===== config.mk =====
export PLATFORM = asap7
export DESIGN_NAME = mem_io_bridge
export DESIGN_NICKNAME = d
export VERILOG_FILES = /design/src/rtl/mem_io_pkg.sv /design/src/rtl/load_align.sv /design/src/rtl/mem_io_bridge.sv
export SDC_FILE = /design/constraint.sdc
export NUM_CORES = 1
export LEC_CHECK = 0
export ABC_AREA = 1
export BUFFER_PORTS_ARGS = -buffer_cell BUFx2_ASAP7_75t_R
export CAP_MARGIN = 10
export CORE_MARGIN = 1
export CORE_UTILIZATION = 30
export CORNER = TC
export DETAILED_ROUTE_END_ITERATION = 6
export GPL_TIMING_DRIVEN = 0
export PLACE_DENSITY = 0.57
export SLEW_MARGIN = 20
export SYNTH_ARGS = -nofsm -noshare
export SYNTH_HDL_FRONTEND = slang
export SYNTH_SLANG_ARGS = --single-unit

===== constraint.sdc =====
# times in ps, capacitances in fF
create_clock -name clk -period 490 [get_ports clk]
set_input_delay 147 -clock clk [delete_from_list [all_inputs] [get_ports clk]]
set_output_delay 147 -clock clk [all_outputs]
set_load 1 [all_outputs]

===== src/rtl/mem_io_pkg.sv =====
`default_nettype none
// +--------------------------------------------------------------------+
// | mem_io_pkg                                                         |
// | Shared types and constants for the CPU memory / IO bridge:        |
// | bridge state encoding, access-size codes, default IO window base  |
// | and store-side lane helpers.                                       |
// | Revision: 1.0                                                      |
// +--------------------------------------------------------------------+
package mem_io_pkg;

   typedef enum logic [1:0] {
      ST_IDLE = 2'd0,
      ST_MEM  = 2'd1,
      ST_IOW  = 2'd2,
      ST_RESP = 2'd3
   } state_e;

   localparam logic [1:0] SZ_BYTE = 2'd0;
   localparam logic [1:0] SZ_HALF = 2'd1;
   localparam logic [1:0] SZ_WORD = 2'd2;

   localparam logic [31:0] DEF_IO_BASE = 32'hFFFF_FC00;

   // Byte enables for a store of the given size at the given byte offset.
   function automatic logic [3:0] store_lanes(input logic [1:0] size,
                                              input logic [1:0] lo);
      logic [3:0] be;
      case (size)
         SZ_BYTE: be = 4'b0001 << lo;
         SZ_HALF: be = 4'b0011 << {lo[1], 1'b0};
         default: be = 4'b1111;
      endcase
      return be;
   endfunction

   // Narrow stores are copied into every lane so any enabled lane sees them.
   function automatic logic [31:0] store_replicate(input logic [1:0]  size,
                                                   input logic [31:0] data);
      logic [31:0] rep;
      case (size)
         SZ_BYTE: rep = {4{data[7:0]}};
         SZ_HALF: rep = {2{data[15:0]}};
         default: rep = data;
      endcase
      return rep;
   endfunction

endpackage
`default_nettype wire


===== src/rtl/load_align.sv =====
`default_nettype none
// +--------------------------------------------------------------------+
// | load_align                                                         |
// | Combinational load-data lane extraction and zero/sign extension.  |
// | Ports:                                                             |
// |   word_i    : raw 32-bit word returned by memory or IO channel     |
// |   addr_lo_i : byte offset of the access within the word            |
// |   size_i    : access size code (byte / half / word)                |
// |   signed_i  : sign-extend narrow loads when 1                      |
// |   data_o    : aligned, extended load result                        |
// | Revision: 1.0                                                      |
// +--------------------------------------------------------------------+
module load_align
   import mem_io_pkg::*;
(
   input  logic [31:0] word_i,
   input  logic [1:0]  addr_lo_i,
   input  logic [1:0]  size_i,
   input  logic        signed_i,
   output logic [31:0] data_o
);

   logic [7:0]  w_byte;
   logic [15:0] w_half;

   always_comb begin
      w_byte = 8'h00;
      w_half = 16'h0000;
      data_o = word_i;
      case (addr_lo_i)
         2'd0:    w_byte = word_i[7:0];
         2'd1:    w_byte = word_i[15:8];
         2'd2:    w_byte = word_i[23:16];
         default: w_byte = word_i[31:24];
      endcase
      w_half = addr_lo_i[1] ? word_i[31:16] : word_i[15:0];
      case (size_i)
         SZ_BYTE: data_o = {{24{signed_i & w_byte[7]}}, w_byte};
         SZ_HALF: data_o = {{16{signed_i & w_half[15]}}, w_half};
         default: data_o = word_i;
      endcase
   end

endmodule
`default_nettype wire


===== src/rtl/mem_io_bridge.sv =====
`default_nettype none
// +--------------------------------------------------------------------+
// | mem_io_bridge                                                      |
// | Single-outstanding CPU load/store bridge that steers each access  |
// | to a synchronous memory or to one of NUM_CH memory-mapped IO       |
// | channels with a fixed wait-state count.                            |
// | Ports:                                                             |
// |   clk, rst_n            : clock, synchronous active-low reset      |
// |   req_*, addr_in, wdata : CPU request (accepted when req_ready)    |
// |   rsp_valid, rdata,     : one-cycle completion, load data and      |
// |   addr_err                misalign / bad-channel error flag        |
// |   m_*                   : synchronous memory port                  |
// |   io_*                  : IO channel selects, write strobe, data   |
// | Revision: 1.0                                                      |
// +--------------------------------------------------------------------+
module mem_io_bridge
   import mem_io_pkg::*;
#(
   parameter int          NUM_CH         = 4,
   parameter logic [31:0] IO_BASE        = DEF_IO_BASE,
   parameter int          CH_STRIDE_LOG2 = 4,
   parameter int          IO_WAIT        = 2
) (
   input  logic                  clk,
   input  logic                  rst_n,
   input  logic                  req_valid,
   output logic                  req_ready,
   input  logic                  req_write,
   input  logic [1:0]            req_size,
   input  logic                  req_signed,
   input  logic [31:0]           addr_in,
   input  logic [31:0]           wdata,
   output logic                  rsp_valid,
   output logic [31:0]           rdata,
   output logic                  addr_err,
   output logic [31:0]           m_addr,
   output logic                  m_re,
   output logic                  m_we,
   output logic [3:0]            m_be,
   output logic [31:0]           m_wdata,
   input  logic [31:0]           m_rdata,
   output logic [NUM_CH-1:0]     io_sel,
   output logic                  io_we,
   output logic [31:0]           io_wdata,
   input  logic [32*NUM_CH-1:0]  io_rdata
);

   state_e      state_q, state_d;
   logic [31:0] addr_q, wdata_q, io_word_q, io_word_d;
   logic        write_q, signed_q, err_q, io_q;
   logic [1:0]  size_q;
   logic [2:0]  ch_q;
   logic [3:0]  wait_q, wait_d;

   logic        w_accept, w_is_io, w_err, w_io_last;
   logic [31:0] w_ch_idx, w_io_word, w_load;

   assign w_accept  = req_valid && (state_q == ST_IDLE);
   assign w_is_io   = (addr_in >= IO_BASE);
   assign w_ch_idx  = (addr_in - IO_BASE) >> CH_STRIDE_LOG2;
   assign w_io_last = (state_q == ST_IOW) && (wait_q == 4'd0);

   always_comb begin
      w_err = 1'b0;
      case (req_size)
         SZ_BYTE: w_err = 1'b0;
         SZ_HALF: w_err = addr_in[0];
         SZ_WORD: w_err = (addr_in[1:0] != 2'b00);
         default: w_err = 1'b1;
      endcase
      if (w_is_io && (w_ch_idx >= 32'(NUM_CH))) w_err = 1'b1;
   end

   // Channel mux uses constant part-selects so no out-of-range index is built.
   always_comb begin
      w_io_word = 32'h0;
      for (int k = 0; k < NUM_CH; k++) begin
         if (ch_q == 3'(k)) w_io_word = io_rdata[32*k +: 32];
      end
   end

   // State register and request capture.
   always_ff @(posedge clk) begin
      if (!rst_n) begin
         state_q   <= ST_IDLE;
         addr_q    <= 32'h0;
         wdata_q   <= 32'h0;
         write_q   <= 1'b0;
         signed_q  <= 1'b0;
         size_q    <= SZ_BYTE;
         err_q     <= 1'b0;
         io_q      <= 1'b0;
         ch_q      <= 3'd0;
         wait_q    <= 4'd0;
         io_word_q <= 32'h0;
      end else begin
         state_q   <= state_d;
         wait_q    <= wait_d;
         io_word_q <= io_word_d;
         if (w_accept) begin
            addr_q   <= addr_in;
            wdata_q  <= wdata;
            write_q  <= req_write;
            signed_q <= req_signed;
            size_q   <= req_size;
            err_q    <= w_err;
            io_q     <= w_is_io;
            ch_q     <= w_ch_idx[2:0];
         end
      end
   end

   // Next-state logic.
   always_comb begin
      state_d   = state_q;
      wait_d    = wait_q;
      io_word_d = io_word_q;
      case (state_q)
         ST_IDLE: begin
            if (w_accept) begin
               if (w_err)        state_d = ST_RESP;
               else if (w_is_io) state_d = ST_IOW;
               else              state_d = ST_MEM;
               wait_d = 4'(IO_WAIT - 1);
            end
         end
         ST_MEM: state_d = ST_RESP;
         ST_IOW: begin
            if (w_io_last) begin
               state_d   = ST_RESP;
               io_word_d = w_io_word;
            end else begin
               wait_d = wait_q - 4'd1;
            end
         end
         default: state_d = ST_IDLE;
      endcase
   end

   // Memory read data arrives in RESP, one cycle after m_re; IO data was
   // registered in the last wait cycle.
   load_align u_load_align (
      .word_i    (io_q ? io_word_q : m_rdata),
      .addr_lo_i (addr_q[1:0]),
      .size_i    (size_q),
      .signed_i  (signed_q),
      .data_o    (w_load)
   );

   // Output decode.
   always_comb begin
      req_ready = rst_n && (state_q == ST_IDLE);
      rsp_valid = 1'b0;
      rdata     = 32'h0;
      addr_err  = 1'b0;
      m_addr    = 32'h0;
      m_re      = 1'b0;
      m_we      = 1'b0;
      m_be      = 4'h0;
      m_wdata   = 32'h0;
      io_sel    = '0;
      io_we     = 1'b0;
      io_wdata  = 32'h0;
      case (state_q)
         ST_MEM: begin
            m_addr = {addr_q[31:2], 2'b00};
            m_re   = !write_q;
            m_we   = write_q;
            m_be   = store_lanes(size_q, addr_q[1:0]);
            if (write_q) m_wdata = store_replicate(size_q, wdata_q);
         end
         ST_IOW: begin
            for (int k = 0; k < NUM_CH; k++) io_sel[k] = (ch_q == 3'(k));
            io_we = write_q && w_io_last;
            if (write_q) io_wdata = store_replicate(size_q, wdata_q);
         end
         ST_RESP: begin
            rsp_valid = 1'b1;
            addr_err  = err_q;
            if (!err_q && !write_q) rdata = w_load;
         end
         default: ;
      endcase
   end

endmodule
`default_nettype wire


==> results.yml <==
floorplanning:
  start_util_pct: 30.6
  die_w_um: 21.5
  rows: 71
  core_area_um2: 373
  dieArea_um2: 463
  die_y_um: 21.5
  ioPinCount: 373
drt:
  post_drt_wl_per_cell_um: 2.61
  wl_m2_um: 1610
  route.m4.wl_um: 425
  num_vias: 10800
  drt_iter0_drc: 175
  vias_per_cell: 7.06
  drc_errors: 0
  drt-total-wl_um: 3990
  antenna_left: 0
  dr.pass1.iters: 4
  m3_length_um: 1660
synth:
  async_flop_share_pct: 0
  netlist.area_leader.share_pct: 27.6
  ys_ff_latch: 108
  ys_types: 30
  yosysMostFrequentCell: "OA21x2"
  synth_ff_type: "DFFHQNx1"
  yosysWarnings: 1
  synth_top_cells_by_area: "DFFHQNx1 28%, OA21x2 14%, NAND2x1 7.7%"
  synth_top_area_cell: "DFFHQNx1"
  syn_area_um2: 114
  syn_inst: 991
  ys_seq_area_share_pct: 27.6
  yosys-top-cells-count: "152 x OA21x2, 108 x DFFHQNx1, 101 x NAND2x1"
  syn_avg_cell_area_um2: 0.115
placement:
  hpwl_um: 3380
  place_area_um2: 145
  portBuffers: 368
  place_congestion: 0.592
worst_setup_path:
  critPathArrivalTime_ps: 354
  cp.required_ps: 343
  cp_max_fo: 9
  startpoint_type: "flip-flop"
  endpoint_kind: "output port"
  crit_type: "reg -> out"
  rr_worst_depth: 8
sta:
  max_clock_freq_ghz: 2.00
  period_share_pct: 102
  grt_setup_unrepaired: "true"
  timing.final.max_slew_violations: 0
  worst_slew_pin_slew_ps: 121
  finalHoldViolations: 0
  setup_violations: 31
  slew_headroom_pct: 62.1
  worst_slack_ps: -11.2
  skew_ps: 6.34
  min_period_ps: 501
power_and_ir_drop:
  peakVddDrop_mv: 2.06
  finalPower_mw: 0.836
  power_density_nw_per_um2: 5590
  total_leakage_power_nw: 140
run:
  maxCapViolations: 0
clock_tree:
  clock_latency_ps: 71
  cts_hold_buf: 0
  htree_levels: 3
  cts-root-buf: "BUFx4"
  cts_tree: "built"
  cts_buffers: 9
  cts.sinks: 108
  clock_path_buffers: 2
  clkSlewWorstSetupHoldPaths_ps: 33
global_routing:
  grt_max_degree: 19
  grt_overflow: 0
  track_usage_pct: 10.2
  first_global_vias: 10300
  grt_pass1_wl_um: 5800
worst_hold_path:
  hold_depth: 2
  hold_path_class: "reg -> reg"
layout:
  final-seq-area_um2: 31.5
  fillers: 2120
  final_cell_area_um2: 149
  fin_nets: 1611
  multiInputGateArea_um2: 72.2
  layout-drive-gt1-share_pct: 53.5
  syn_to_final_growth_pct: 30.9
  diodes: 0
status:
  violations: "negative setup slack"
  status: "finished, violations left"
[layout by cell type (no fill, tap or decap), types with 2 or more instances in the layout]
master    Yosys  layout
AND2x2       31      31
AND3x1       62      61
AO21x1       42      30
AO21x2        0      12
AO221x1      33      33
AO22x1       36      36
AO32x1        7       7
AOI21x1      45      45
AOI22x1       2       2
BUFx12f       0       2
BUFx2        66     410
BUFx3        12      37
BUFx4         0       9
BUFx4f        0       5
BUFx6f        3       5
DFFHQNx1    108     107
INVx1        96      92
INVx2         5       3
INVx3         0       7
NAND2x1     101     101
NAND3x1       8       8
NOR2x1       94      94
NOR2x2        2       2
NOR3x1        4       4
OA211x2      51      51
OA21x2      152     152
OAI21x1       6       6
OR3x1        14      14
TIELOx1       1       2
XOR2x2        5       5
[final timing paths]
kind / start / end / slack [ps]
max: io_q / rdata[22] / -11
min: wdata_q[16] / wdata_q[16] / 68
max reg2reg: state_q[0] / io_word_q[5] / 190
min reg2reg: wdata_q[16] / wdata_q[16] / 68
[registers in the layout, indices dropped and copies added (netlist names)]
register   count
wdata_q       32
err_q          1
size_q         2
wait_q         4
io_word_q     32
addr_q        32
state_q        2
io_q           1
write_q        1
signed_q       1
[where the power goes]
part           internal (mW)  switching [mW]  total, mW
registers              0.310          0.0205      0.330
logic                  0.165           0.173      0.338
clock network         0.0698          0.0982      0.168
total                  0.545           0.291      0.836
[stage by stage]
step	setup TNS [ps]	std cells	hold WS [ps]	util (%)	setup WS, ps
4_1_cts	-284	1526	67.6	40.0	-12.7
5_1_grt	-687	1527	69.8	40.1	-25.8
6_report	-197	1527	67.6	40.1	-11.2
3_3_place_gp	-319	1502	68.3	39.0	-29.9
3_5_place_dp	-338	1502	68.7	39.0	-30.8
2_1_floorplan	0	992	66.4	-	24.5
[final cells by class]
type / count / area share (%)
clock buffers: 12 / 1.09
repair buffers: 377 / 18.6
tie cells: 2 / 0.0585
plain buffers: 81 / 4.70
well taps: 142 / 2.77
multi-input cells: 700 / 48.3
clock inverters: 4 / 0.293
inverters: 101 / 3.10
flip-flops and latches: 108 / 21.1
[cell families (layout without fill, tap and decap cells)]
logic type	count (synthesis)	in the layout	synth area share [%]
flops	108	108	27.6
compound gates	375	375	36.7
xor+xnor	6	6	0.843
simple gates	319	319	25.4
buf+inv	182	575	9.45
other cells	1	2	0.0383
[layer usage]
layer  global-route usage, %  share of wire [%]  vias up
M4                      4.12                 11      207
M3                      18.3                 42      679
M1                         -                  -     4205
M2                      23.3                 40     5682
M6                         0                  0        0
M7                         0                  0        -
M5                      4.77                7.2        0
[critical path: stages, from the launching register on]
cell	delay, ps
DFFHQNx1	59
BUFx6f	25
NOR2x2	12
AO21x1	25
AND3x1	17
AO21x1	22
OA21x2	29
OAI21x1	28
BUFx3	33
AOI21x1	12
BUFx3	20
[timing repair]
item | in CTS | in global routing
pin swaps | 2 | 1
cloned | 0 | 1
endpoints found under the setup margin | 59 | 51
resized for setup | 39 | 26
setup buffers | 8 | 0
(Power assumes the default switching activity.)
